--- src/rtl/multi_cycle_controller.sv ---
// Multi-cycle RV32I-subset control FSM: decodes opcode/funct fields into datapath selects,
// write enables and ALU function, one state per datapath step.
module multi_cycle_controller (
    input  logic       clk,
    input  logic       rst_n,
    input  logic [6:0] opcode,
    input  logic [2:0] f3,
    input  logic [6:0] f7,
    input  logic       zero,
    input  logic       mem_ready,
    output logic       pc_write,
    output logic       ir_write,
    output logic       reg_write,
    output logic       mem_write,
    output logic       adr_src,
    output logic [1:0] alu_src_a,
    output logic [1:0] alu_src_b,
    output logic [2:0] imm_src,
    output logic [1:0] result_src,
    output logic [2:0] alu_function,
    output logic       illegal_instr
);

    typedef enum logic [3:0] {
        StFetch,
        StDecode,
        StMemAddr,
        StMemRead,
        StMemWb,
        StMemWrite,
        StExecR,
        StExecI,
        StAluWb,
        StBranch,
        StJal,
        StJalr,
        StJalrLink,
        StLui
    } state_e;

    localparam logic [6:0] OpR     = 7'b0110011;
    localparam logic [6:0] OpI     = 7'b0010011;
    localparam logic [6:0] OpLoad  = 7'b0000011;
    localparam logic [6:0] OpStore = 7'b0100011;
    localparam logic [6:0] OpBr    = 7'b1100011;
    localparam logic [6:0] OpJal   = 7'b1101111;
    localparam logic [6:0] OpJalr  = 7'b1100111;
    localparam logic [6:0] OpLui   = 7'b0110111;

    localparam logic [2:0] AluAdd  = 3'b000;
    localparam logic [2:0] AluSub  = 3'b001;
    localparam logic [2:0] AluAnd  = 3'b010;
    localparam logic [2:0] AluOr   = 3'b011;
    localparam logic [2:0] AluXor  = 3'b100;
    localparam logic [2:0] AluSlt  = 3'b101;
    localparam logic [2:0] AluSltu = 3'b110;

    state_e state_q, state_d;

    logic pc_write_c, ir_write_c, reg_write_c, mem_write_c;

    // Only f7[5] distinguishes SUB from ADD; the remaining funct7 bits are don't-care here.
    logic unused_f7;
    assign unused_f7 = ^{f7[6], f7[4:0]};

    function automatic logic [2:0] alu_decode(input logic [2:0] fn3, input logic sub);
        logic [2:0] fn;
        case (fn3)
            3'b000:  fn = sub ? AluSub : AluAdd;
            3'b111:  fn = AluAnd;
            3'b110:  fn = AluOr;
            3'b100:  fn = AluXor;
            3'b010:  fn = AluSlt;
            3'b011:  fn = AluSltu;
            default: fn = AluAdd;
        endcase
        return fn;
    endfunction

    always_comb begin
        state_d       = state_q;
        pc_write_c    = 1'b0;
        ir_write_c    = 1'b0;
        reg_write_c   = 1'b0;
        mem_write_c   = 1'b0;
        adr_src       = 1'b0;
        alu_src_a     = 2'b00;
        alu_src_b     = 2'b00;
        imm_src       = 3'b000;
        result_src    = 2'b00;
        alu_function  = AluAdd;
        illegal_instr = 1'b0;

        unique case (state_q)
            StFetch: begin
                alu_src_b  = 2'b10;
                result_src = 2'b10;
                ir_write_c = mem_ready;
                pc_write_c = mem_ready;
                if (mem_ready) state_d = StDecode;
            end
            StDecode: begin
                // Branch target is precomputed here into alu_out.
                alu_src_a = 2'b01;
                alu_src_b = 2'b01;
                imm_src   = 3'b010;
                case (opcode)
                    OpR:             state_d = StExecR;
                    OpI:             state_d = StExecI;
                    OpLoad, OpStore: state_d = StMemAddr;
                    OpBr:            state_d = StBranch;
                    OpJal:           state_d = StJal;
                    OpJalr:          state_d = StJalr;
                    OpLui:           state_d = StLui;
                    default: begin
                        illegal_instr = 1'b1;
                        state_d       = StFetch;
                    end
                endcase
            end
            StMemAddr: begin
                alu_src_a = 2'b10;
                alu_src_b = 2'b01;
                if (opcode == OpStore) begin
                    imm_src = 3'b001;
                    state_d = StMemWrite;
                end else begin
                    state_d = StMemRead;
                end
            end
            StMemRead: begin
                adr_src = 1'b1;
                if (mem_ready) state_d = StMemWb;
            end
            StMemWb: begin
                result_src  = 2'b01;
                reg_write_c = 1'b1;
                state_d     = StFetch;
            end
            StMemWrite: begin
                adr_src     = 1'b1;
                mem_write_c = 1'b1;
                if (mem_ready) state_d = StFetch;
            end
            StExecR: begin
                alu_src_a    = 2'b10;
                alu_function = alu_decode(f3, f7[5]);
                state_d      = StAluWb;
            end
            StExecI: begin
                alu_src_a    = 2'b10;
                alu_src_b    = 2'b01;
                alu_function = alu_decode(f3, 1'b0);
                state_d      = StAluWb;
            end
            StAluWb: begin
                reg_write_c = 1'b1;
                state_d     = StFetch;
            end
            StBranch: begin
                alu_src_a = 2'b10;
                case (f3)
                    3'b000: begin alu_function = AluSub; pc_write_c = zero;  end
                    3'b001: begin alu_function = AluSub; pc_write_c = !zero; end
                    3'b100: begin alu_function = AluSlt; pc_write_c = !zero; end
                    3'b101: begin alu_function = AluSlt; pc_write_c = zero;  end
                    default: ;
                endcase
                state_d = StFetch;
            end
            StJal: begin
                alu_src_a  = 2'b01;
                alu_src_b  = 2'b10;
                pc_write_c = 1'b1;
                state_d    = StAluWb;
            end
            StJalr: begin
                alu_src_a  = 2'b10;
                alu_src_b  = 2'b01;
                result_src = 2'b10;
                pc_write_c = 1'b1;
                state_d    = StJalrLink;
            end
            StJalrLink: begin
                alu_src_a   = 2'b01;
                alu_src_b   = 2'b10;
                result_src  = 2'b10;
                reg_write_c = 1'b1;
                state_d     = StFetch;
            end
            StLui: begin
                alu_src_a = 2'b11;
                alu_src_b = 2'b01;
                imm_src   = 3'b100;
                state_d   = StAluWb;
            end
            default: state_d = StFetch;
        endcase
    end

    // Reset also masks the mem_ready-gated FETCH enables while rst_n is held low.
    assign pc_write  = pc_write_c  & rst_n;
    assign ir_write  = ir_write_c  & rst_n;
    assign reg_write = reg_write_c & rst_n;
    assign mem_write = mem_write_c & rst_n;

    always_ff @(posedge clk or negedge rst_n) begin
        if (!rst_n) begin
            state_q <= StFetch;
        end else begin
            state_q <= state_d;
        end
    end

endmodule

--- config.mk ---
export PLATFORM = ihp-sg13g2
export DESIGN_NAME = multi_cycle_controller
export DESIGN_NICKNAME = d
export VERILOG_FILES = /design/src/rtl/multi_cycle_controller.sv
export SDC_FILE = /design/constraint.sdc
export NUM_CORES = 1
export LEC_CHECK = 0
export BUFFER_PORTS_ARGS = -buffer_cell sg13g2_buf_2
export CAP_MARGIN = 0
export CORE_AREA = 20 20 83 86
export CTS_CLUSTER_SIZE = 5
export DETAILED_ROUTE_END_ITERATION = 6
export DIE_AREA = 0 0 103 106
export PLACE_DENSITY_LB_ADDON = 0.3
export SLEW_MARGIN = 20
export SYNTH_ARGS = -nofsm -noshare
export SYNTH_HDL_FRONTEND = slang
export SYNTH_SLANG_ARGS = --single-unit
--- constraint.sdc ---
create_clock -name clk -period 1.4 [get_ports clk]
set_clock_uncertainty 0.15 [all_clocks]
set_input_delay 0.21 -clock clk [delete_from_list [all_inputs] [get_ports clk]]
set_output_delay 0.21 -clock clk [all_outputs]
set_load 0.1 [all_outputs]
# After elaboration in Yosys (flattened, before gate mapping)

Cells that the tools add are included.

Register bits after elaboration: 4
Output and inout port bits: 18

Equality and inequality tests: 31
Multiplexer cells: 24
Bitwise gates (word level): 4
Reduce and logical (&&, ||, !) cells: 19

Operators with widths:

| cell               | number |
|---|---|
| $pmux 4 s7         | 2 |
| $eq 4x4->1 const B | 6 |
| $eq 7x6->1 const B | 3 |
| $eq 7x7->1 const B | 3 |
| $pmux 3 s3         | 2 |
| $pmux 3 s6         | 1 |
| $eq 4x3->1 const B | 4 |
| $pmux 3 s5         | 1 |
| $reduce_or 2->1    | 7 |
| $eq 3x3->1 const B | 4 |
| $mux 4             | 3 |
| $reduce_or 3->1    | 4 |
| $reduce_or 5->1    | 2 |
| $eq 4x2->1 const B | 2 |
| $mux 1             | 8 |
| $pmux 2 s2         | 2 |
| $reduce_or 8->1    | 1 |
| $eq 7x2->1 const B | 1 |
| $eq 7x5->1 const B | 1 |
| $eq 3x2->1 const B | 2 |
| $ne 2x2->1 const B | 3 |
| $pmux 2 s3         | 1 |
| $pmux 3 s2         | 1 |
| $and 1x1->1        | 4 |
| 10 further kinds   | 10 |

# Logic depth before layout (Yosys ltp)

Gate-level depths: netlist of the first run.

Depth after elaboration: 5
Gate-level depth with buffers: 5

# Least setup slack after synthesis of the first run

OpenSTA, ideal clock, no wires.

Kind: flip-flop to output port
Start point: reg state_q[0]
End point: out mem_write
Arrival time: 1.640 ns
Slack: -0.600 ns
Stages on the path, launching flop included: 4
Buffers on the path: 1
Cells stage by stage: dfrbpq_1 > buf_8 > nand2b_1 > nor4_1

Word-level cells in the longest chain between the ends: 3

Ends and longest elaborated chain:

| element                | line | RTL |
|---|---|---|
| start, declared        | 58   | `state_e state_q, state_d;` |
| start signal, assigned | 209  | `state_q <= StFetch;` |
| start signal, assigned | 211  | `state_q <= state_d;` |
| $eq 4x3->1             | 94   | `unique case (state_q)` |
| $mux 1                 | 94   |  |
| $and 1x1->1            | 205  | `assign mem_write = mem_write_c & rst_n;` |
| end, declared          | 14   | `output logic mem_write,` |

Every way passes these cells.

# Worst setup path in the final report of the first run

Start point: reg state_q[1]
End point: out alu_src_b[0]

Word-level cells in the longest chain between the ends: 3

Ends and longest elaborated chain:

| element                                                             | line | RTL |
|---|---|---|
| $eq 4x3->1, or another cell as far along                            | 94   |  |
| $reduce_or 5->1 (no source line) or $reduce_or 3->1 (tied branches) | n/a  |  |
| $pmux 2 s2 (*)                                                      | 94   |  |
| end, declared                                                       | 17   | `output logic [1:0] alu_src_b,` |

Mark *: on every way between the ends. The rest lies on a longest branch, timed or not.

==> results of run 1 <==
## cell families after synthesis
group,synth area share (%)
AND/OR/NAND/NOR,42.8
buffers and inverters,11.6
flip-flops,15.4
multiplexers,1.43
XOR/XNOR,5.71
AO/OA/AOI/OAI,23.1
## stage by stage
| stage | setup TNS [ns] | setup slack (ns) | area (sq um) | power (mW) | hold WS (ns) |
|---|---|---|---|---|---|
| after global routing | -0.243 | -0.0545 | 2410 | 2.40 | 0.128 |
| after detailed placement | 0 | 0.0658 | 2160 | 2.08 | 0.257 |
| final | 0 | 0.000838 | 2410 | 2.31 | 0.117 |
| after global placement | 0 | 0.0780 | 2160 | 2.06 | 0.259 |
| after floorplan | -0.970 | -0.216 | 1400 | 1.33 | 0.157 |
| after CTS | 0 | 0.000829 | 2240 | 2.21 | 0.115 |
## cell usage in the layout, fill, tap and decap left out
cell      instances
nand3b_1          3
mux2_1            1
a21oi_1           3
a21o_1            4
and3_1            1
inv_4             2
or4_1             1
buf_16           14
buf_1            24
nand2_1           4
buf_2            22
inv_1             6
nand2_2           1
and2_2            1
buf_4             2
nor2_2            5
or3_1             2
nor4_1            2
and4_1            1
a21oi_2           5
dfrbpq_2          4
inv_2             1
or2_1             1
nand2b_2          1
nor2_1            8
nand4_1           2
buf_8             3
and2_1            1
a22oi_1           1
nor3_1            3
a221oi_1          1
o21ai_1          16
nor4_2            3
nand2b_1          6
nor3_2            3
xnor2_1           5
nor2b_2           3
nand3_1           5
## what timing repair did
item                       CTS  global route
setup buffers                3            11
gates resized for setup      6            15
pin swaps                    2             8
setup endpoints to repair    9            10
## where the power goes
group	total (mW)	internal, mW	switching [mW]
Combinational	1.99	0.912	1.08
Clock	0.0684	0.0417	0.0267
Sequential	0.250	0.213	0.0377
Total	2.31	1.17	1.14
## layer usage
layer / vias up / track usage (%)
Metal4: 0 / 0
Metal1: 515 / -
Metal3: 14 / 6.55
Metal5: - / 0
Metal2: 430 / 13.0
## worst max-delay path: stages (launching register included)
cell and delay (ns):
dfrbpq_2 0.23, buf_1 0.09, xnor2_1 0.11, xnor2_1 0.11
o21ai_1 0.20, buf_16 0.15
## layout make-up
cell class	count	area, sq um
Multi-Input combinational cell	93	1040
Clock buffer	3	27.2
Timing Repair Buffer	62	1080
Fill cell	191	1360
Inverter	9	61.7
Sequential cell	4	203
## worst min-delay path by stage
stage	start	slack (ns)	depth (start not counted)	end
3_3_place_gp	opcode[0]	0.26	3	state_q[1]$_DFFE_PN0P_
2_1_floorplan	rst_n	0.16	0	state_q[2]$_DFFE_PN0P_
5_1_grt	rst_n	0.13	1	state_q[2]$_DFFE_PN0P_
6_report	opcode[0]	0.12	3	state_q[1]$_DFFE_PN0P_
3_5_place_dp	opcode[0]	0.26	3	state_q[1]$_DFFE_PN0P_
4_1_cts	opcode[0]	0.11	3	state_q[1]$_DFFE_PN0P_
==> run_results.csv, run 1 <==
group,metric,value,unit
floorplan,dieWidth,103,um
worst_setup_path,r2r_end,"state_q[0]$_DFFE_PN0P_",
power_and_ir_drop,pwr_density_cell,959,mW/mm^2
clock_network,cts_hold_buf,0,
layout,area_delta_synth_final,89.4,%
synthesis,synth_ff_type,"dfrbpq_1",
floorplan,tap_cells,0,
clock_network,cts_tree,"built",
hold_path,hold_class,"primary input to flip-flop",
worst_setup_path,worstSetupEndpointType,"output port",
layout,largest_reg_flops,4,
synthesis,synth_nets,133,
synthesis,ys_top_cells_by_area,"dfrbpq_1, o21ai_1, nor2_1",
drt,post-route-drc-count,0,
timing,hold_viol_final,0,
worst_setup_path,reg2reg_slack,0.27,ns
layout,post-route-util,63.8,%
layout,regMostFlops,"state_q",
placement,gp_congestion,0.515,
drt,route.metal3.wl,1500,um
worst_setup_path,worstPathRequired,1.04,ns
timing,final_max_slew_viol_count,0,
clock_network,clock_latency,0.13,ns
timing,relSlewSlack,91.2,%
worst_setup_path,arrival,1.04,ns
layout,final_cells,171,
synthesis,syn_area_per_cell,11.4,sq um
worst_setup_path,critPathMaxFanout,8,
layout,nets,194,
drt,metal4_wirelength,65,um
floorplan,die_h,106,um
clock_network,cts_buffers,3,
placement,hpwl,3030,um
grt,grt_overflow,0,
synthesis,syn_area,0.00127,sq mm
clock_network,cts-htree-levels,1,
timing,grt_setup_unrepaired,"true",
drt,final_antenna_net_count,0,
floorplan,io_pins,39,
synthesis,synth_cell_types,28,
synthesis,yosysSeqAreaShare,15.4,%
layout,reg.largest.list,"state_q: 4 flops",
worst_setup_path,r2r_cells,5,
synthesis,synth_common_cells,"o21ai_1, nor2_1, inv_1",
grt,grt_max_degree,9,
drt,firstDrtPassIters,4,
worst_setup_path,critPathLaunch,"state_q[1]$_DFFE_PN0P_",
worst_setup_path,worstReg2RegStart,"state_q[2]$_DFFE_PN0P_",
drt,routed_wl,3880,um
clock_network,cts_sinks,4,
floorplan,initial_core_util,33.7,%
placement,io_buffer_count,32,
layout,diodes,0,
synthesis,synth_top_area_cell,"dfrbpq_1",
synthesis,synth.most_common_cell,"o21ai_1",
floorplan,rows,16,
synthesis,ys_ff_latch,4,
timing,worstMarginPinSlew,0.222,ns
synthesis,syn_inst,112,
grt,first_global_vias,938,
synthesis,synth_top_area_share,15.4,%
drt,wl_per_cell,22.7,um
timing,setup_viol,0,
grt,grt_use_total,4.64,%
clock_network,cts_max_path_buffers,2,
outcome,outcome,"finished clean",
power_and_ir_drop,vdd_drop_max,9.00,mV
worst_setup_path,cp-endpoint,"alu_src_b[0]",
timing,drv_fanout,0,
drt,num_vias,959,
timing,post-route-period-util,99.9,%
drt,drt_iter0_markers,100,
timing,finalCriticalPeriod,1.40,ns
worst_setup_path,critical_path_class,"flip-flop to output port",
job,max_cap_violations,0,
drt,drt-metal2-wl,2310,um
layout,drive_gt1_share,40.9,%
synthesis,yosys_warnings,1,
drt,routed.top_layer,"Metal4",
worst_setup_path,start_kind,"flip-flop",
drt,vias_per_cell,5.61,
floorplan,die_area,0.0109,sq mm
clock_network,cts_root_buffer,"buf_2",
timing,fmax,0.715,GHz
placement,dp_cells,154,
floorplan,coreArea,0.00377,sq mm
grt,antenna_found_initial,0,
grt,grt_pass1_wl,5700,um
clock_network,cts.clk_slew.worst_paths,0.03,ns
power_and_ir_drop,p_leak,115,nW
(Power assumes the default switching activity.)
==> run 2, diff against run 1 <==
- CELL_PAD_IN_SITES_DETAIL_PLACEMENT: unset -> 1
- CELL_PAD_IN_SITES_GLOBAL_PLACEMENT: unset -> 2
- CORE_AREA: 20 20 83 86 -> unset
- CORE_MARGIN: unset -> 20
- CORE_UTILIZATION: unset -> 26
- DIE_AREA: 0 0 103 106 -> unset
==> run 2 against run 1 <==
Effect of this change:
- the run now ends with negative setup slack unresolved
- largest power group unchanged
- wire length grew 7.8%
- register-to-register slack lost 0.03 ns
- critical path depth grew 1
- cell count shrank 2.9%
- design area shrank 4.1%
- critical endpoint is now pc_write
- utilization shrank 12 points
- sequential share of layout area grew 0.36 points
- non-clock buffer count shrank 6
- combinational power shrank 3%
- die area grew 11%
==> run_results.csv, run 2 (synthesis results as in run 1) <==
group,metric,value,unit
outcome,outcome,"complete, but fails checks",
outcome,violations,"negative setup slack",
placement,io_buffer_count,32,
floorplan,die_area,0.0121,sq mm
layout,final_common_cell,"buf_2",
drt,firstDrtPassIters,5,
floorplan,dieWidth,110,um
timing,fmax,0.704,GHz
grt,grt_use_total,4.77,%
layout,largest_reg_flops,4,
clock_network,cts_root_buffer,"buf_4",
grt,antenna_found_initial,0,
placement,gp_congestion,0.500,
clock_network,cts-htree-levels,1,
layout,area_delta_synth_final,81.6,%
worst_setup_path,worstPathRequired,1.04,ns
timing,worstMarginPinSlew,0.240,ns
worst_setup_path,critical_path_class,"flip-flop to output port",
hold_path,hold_class,"primary input to flip-flop",
worst_setup_path,slowest_stage,"dfrbpq_2",
floorplan,coreArea,0.00447,sq mm
clock_network,cts_max_path_buffers,2,
power_and_ir_drop,vdd_drop_max,8.70,mV
grt,first_global_vias,1048,
drt,route.metal3.wl,1690,um
worst_setup_path,cpLargestDelayFamily,"simple AND/OR/NAND/NOR gates",
grt,grt_overflow,0,
clock_network,cts_tree,"built",
worst_setup_path,arrival,1.06,ns
layout,regMostFlops,"state_q",
layout,most-common-layout-cells,"buf_2, buf_1, o21ai_1, buf_16, nor2_1",
power_and_ir_drop,p_leak,144,nW
layout,reg.largest.list,"state_q: 4 flops",
clock_network,clock_latency,0.15,ns
clock_network,cts.clk_slew.worst_paths,0.03,ns
drt,drt-metal2-wl,2470,um
drt,routed_wl,4180,um
worst_setup_path,slowest_delay,0.23,ns
drt,routed.top_layer,"Metal4",
floorplan,die_h,110,um
timing,final_max_slew_viol_count,0,
floorplan,io_pins,39,
timing,hold_viol_final,0,
worst_setup_path,crit_chain,"buf_1 -> nor2_2 -> and3_1 -> o21ai_1 -> a21oi_2 -> buf_16",
worst_setup_path,start_kind,"flip-flop",
clock_network,cts_buffers,3,
drt,vias_per_cell,5.74,
power_and_ir_drop,power.total,2.31,mW
timing,post-route-period-util,101,%
floorplan,tap_cells,0,
layout,nets,188,
drt,drt_iter0_markers,41,
drt,post-route-drc-count,0,
worst_setup_path,worstSetupEndpointType,"output port",
job,max_cap_violations,0,
floorplan,rows,17,
drt,metal4_wirelength,18,um
timing,setup_slack,-0.0195,ns
timing,holdWs,0.101,ns
drt,wl_per_cell,25.2,um
worst_setup_path,cp.buffers_inverters,2,
timing,relSlewSlack,90.4,%
grt,grt_max_degree,9,
layout,drive_gt1_share,41.6,%
power_and_ir_drop,pwr_density_cell,1000,mW/mm^2
placement,place_area,0.00206,sq mm
placement,hpwl,3300,um
drt,num_vias,953,
worst_setup_path,critPathMaxFanout,8,
placement,dp_slack,-0.00434,ns
layout,diodes,0,
clock_network,cts_sinks,4,
layout,design_area,0.00231,sq mm
drt,final_antenna_net_count,0,
grt,grt_pass1_wl,6670,um
layout,post-route-util,51.6,%
floorplan,initial_core_util,28.4,%
timing,finalCriticalPeriod,1.42,ns
timing,drv_fanout,0,
timing,setup_viol,2,
timing,grt_setup_unrepaired,"true",
## run 2: power by group
| group | total, mW | internal, mW | switching (mW) |
|---|---|---|---|
| logic | 1.93 | 0.877 | 1.05 |
| clock network | 0.118 | 0.0858 | 0.0320 |
| registers | 0.262 | 0.213 | 0.0486 |
## run 2: cell type report
class	instances	area, sq um
clock buffers	4	50.8
fillers	316	2160
inverters	9	67.1
multi-input cells	93	1010
flip-flops and latches	4	203
repair buffers	56	974
## run 2: stage by stage
step           std cells  setup TNS [ns]
6_report             166         -0.0298
4_1_cts              160         -0.0542
3_3_place_gp         150        -0.00214
5_1_grt              166          -0.479
3_5_place_dp         150        -0.00434
2_1_floorplan        112          -0.970
## run 2: worst paths after layout
check,cells after the start,startpoint,slack [ns],end
setup / recovery,6,state_q[1]$_DFFE_PN0P_,-0.02,pc_write
hold / removal,3,opcode[0],0.10,state_q[1]$_DFFE_PN0P_
setup reg to reg,6,state_q[0]$_DFFE_PN0P_,0.24,state_q[1]$_DFFE_PN0P_
hold reg to reg,2,state_q[0]$_DFFE_PN0P_,0.22,state_q[0]$_DFFE_PN0P_
max in group asynchronous,1,rst_n,0.96,state_q[0]$_DFFE_PN0P_
min in group asynchronous,1,rst_n,0.12,state_q[3]$_DFFE_PN0P_
## run 2: layer usage
metal | track usage [%] | vias up
Metal1 | - | 505
Metal2 | 13.0 | 443
Metal3 | 6.91 | 5
Metal4 | 0 | 0
Metal5 | 0 | -
## run 2: worst reg2reg max path: cells and delay by family (launching register included)
| kind | cells | stage delay, ns |
|---|---|---|
| buffers and inverters | 2 | 0.23 |
| and+or+nand+nor | 4 | 0.42 |
| DFF | 1 | 0.24 |
## run 2: repair_timing
item	4_1_cts	5_1_grt
setup buffers	6	6
setup endpoints to repair	11	14
cloned	0	0
gates resized for setup	18	10
hold buffers	0	0
pin swaps	6	5
==> run 3, diff against run 2 <==
- SETUP_SLACK_MARGIN: unset -> 0.3
==> run 3 against run 2 <==
Effect of this change:
- the flow still finishes with violations (negative setup slack)
- die area did not move
- design area rose by 18%
- clock power decreased by 8%
- wire length increased by 37%
- register-to-register slack worse by 0.16 ns
- critical endpoint is now alu_src_b[0]
- combinational power rose by 19%
==> run_results.csv, run 3 (synthesis results as in run 1) <==
group,metric,value,unit
outcome,outcome,"complete, but fails checks",
outcome,violations,"negative setup slack",
timing,hold_viol_final,0,
worst_setup_path,worstPathRequired,1.04,ns
worst_setup_path,worst_path_most_repeated_cell,"xnor2_1",
clock_network,cts_max_path_buffers,2,
clock_network,cts_sinks,4,
drt,post-route-drc-count,0,
grt,grt_pass1_wl,7800,um
timing,drv_fanout,0,
placement,dp_slack,0.0526,ns
floorplan,initial_core_util,28.4,%
layout,largest_reg_flops,4,
timing,setup_viol,6,
layout,nets,213,
grt,first_global_vias,1112,
floorplan,rows,17,
floorplan,die_area,0.0121,sq mm
drt,num_vias,1161,
grt,grt_use_total,5.81,%
layout,design_area,0.00273,sq mm
power_and_ir_drop,pwr_density_cell,977,mW/mm^2
grt,antenna_found_initial,0,
worst_setup_path,arrival,1.12,ns
power_and_ir_drop,vdd_drop_max,8.47,mV
timing,final_max_slew_viol_count,0,
drt,wl_per_cell,30.1,um
worst_setup_path,start_kind,"flip-flop",
worst_setup_path,worstSetupEndpointType,"output port",
worst_setup_path,slowest_delay,0.23,ns
floorplan,dieWidth,110,um
layout,regMostFlops,"state_q",
clock_network,cts-htree-levels,1,
drt,drt_iter0_markers,86,
placement,io_buffer_count,32,
timing,finalCriticalPeriod,1.48,ns
timing,fmax,0.674,GHz
power_and_ir_drop,p_leak,123,nW
drt,firstDrtPassIters,4,
hold_path,hold_class,"primary input to asynchronous set/reset pin",
grt,metal2_usage,17.2,%
timing,relSlewSlack,90.7,%
worst_setup_path,crit_chain,"buf_8 -> xnor2_1 -> xnor2_1 -> o21ai_1 -> buf_16",
placement,gp_congestion,0.508,
timing,setup_slack,-0.0844,ns
placement,place_area,0.00199,sq mm
clock_network,cts_tree,"built",
timing,post-route-period-util,106,%
timing,worstMarginPinSlew,0.232,ns
floorplan,coreArea,0.00447,sq mm
layout,post-route-util,61.0,%
layout,final_common_cell,"buf_2",
layout,drive_gt1_share,48.9,%
layout,fillers,303,
clock_network,cts_root_buffer,"buf_4",
timing,grt_setup_unrepaired,"true",
job,max_cap_violations,0,
layout,diodes,0,
grt,grt_overflow,0,
worst_setup_path,critical_path_class,"flip-flop to output port",
worst_setup_path,critPathMaxFanout,7,
drt,final_antenna_net_count,0,
placement,hpwl,3450,um
layout,area_delta_synth_final,115,%
floorplan,io_pins,39,
drt,routed_wl,5730,um
drt,vias_per_cell,6.11,
clock_network,cts.clk_slew.worst_paths,0.03,ns
grt,top_usage_layer,"Metal2",
layout,reg.largest.list,"state_q: 4 flops",
clock_network,cts_buffers,3,
clock_network,clock_latency,0.15,ns
grt,gr-usage-metal3,7.39,%
worst_setup_path,slowest_stage,"dfrbpq_2",
grt,grtUsagemetal4,0,%
grt,grt_max_degree,9,
floorplan,tap_cells,0,
layout,most-common-layout-cells,"buf_2, buf_1, o21ai_1, buf_8, buf_16",
floorplan,die_h,110,um
[run 3: layout make-up]
type / count / area [sq um] / share of cell area, %
Inverter: 9 / 58.1 / 2.13
Clock buffer: 3 / 43.5 / 1.60
Multi-Input combinational cell: 93 / 1060 / 38.7
Timing Repair Buffer: 81 / 1370 / 50.1
Sequential cell: 4 / 203 / 7.45
[run 3: worst paths after layout]
kind | startpoint | to | slack (ns) | cells past startpoint
worst max-delay path | state_q[1]$_DFFE_PN0P_ | alu_src_b[0] | -0.08 | 5
worst min-delay path | rst_n | state_q[2]$_DFFE_PN0P_ | 0.12 | 1
worst max register to register | state_q[3]$_DFFE_PN0P_ | state_q[2]$_DFFE_PN0P_ | 0.08 | 8
worst min register to register | state_q[3]$_DFFE_PN0P_ | state_q[2]$_DFFE_PN0P_ | 0.37 | 3
max in group asynchronous | rst_n | state_q[0]$_DFFE_PN0P_ | 0.96 | 1
min in group clk | opcode[0] | state_q[1]$_DFFE_PN0P_ | 0.12 | 3
[run 3: metrics by stage]
stage	total power, mW	setup TNS, ns	instances	hold slack [ns]
2_1_floorplan	1.33	-1.00	112	0.157
3_3_place_gp	2.01	0	151	0.263
3_5_place_dp	2.04	0	151	0.265
4_1_cts	2.50	-0.0366	176	0.104
5_1_grt	2.77	-0.800	190	0.117
6_report	2.67	-0.219	190	0.120
[run 3: routing by layer]
metal / wire [um] / up-vias
Metal1: - / 555
Metal2: 3430 / 577
Metal3: 2100 / 29
Metal4: 197 / 0
Metal5: 0 / -
[run 3: repair_timing]
item                                    4_1_cts  5_1_grt
endpoints found under the setup margin       21       22
setup buffers                                22       14
gates resized for setup                      49       20
hold buffers                                  0        0
pin swaps                                    17       16
gates cloned                                  0        0
[run 3: power breakdown]
part           switching, mW  internal, mW  total [mW]
Clock                 0.0314        0.0777       0.109
Sequential            0.0510         0.213       0.264
Combinational           1.18          1.11        2.29
[run 3: worst max-delay path, delay by kind of cell, from the launching register on]
family,cells,cell delay [ns]
buffers and inverters,2,0.25
AOI/OAI and AO/OA,1,0.22
xor gates and xnor gates,2,0.26
DFF,1,0.23
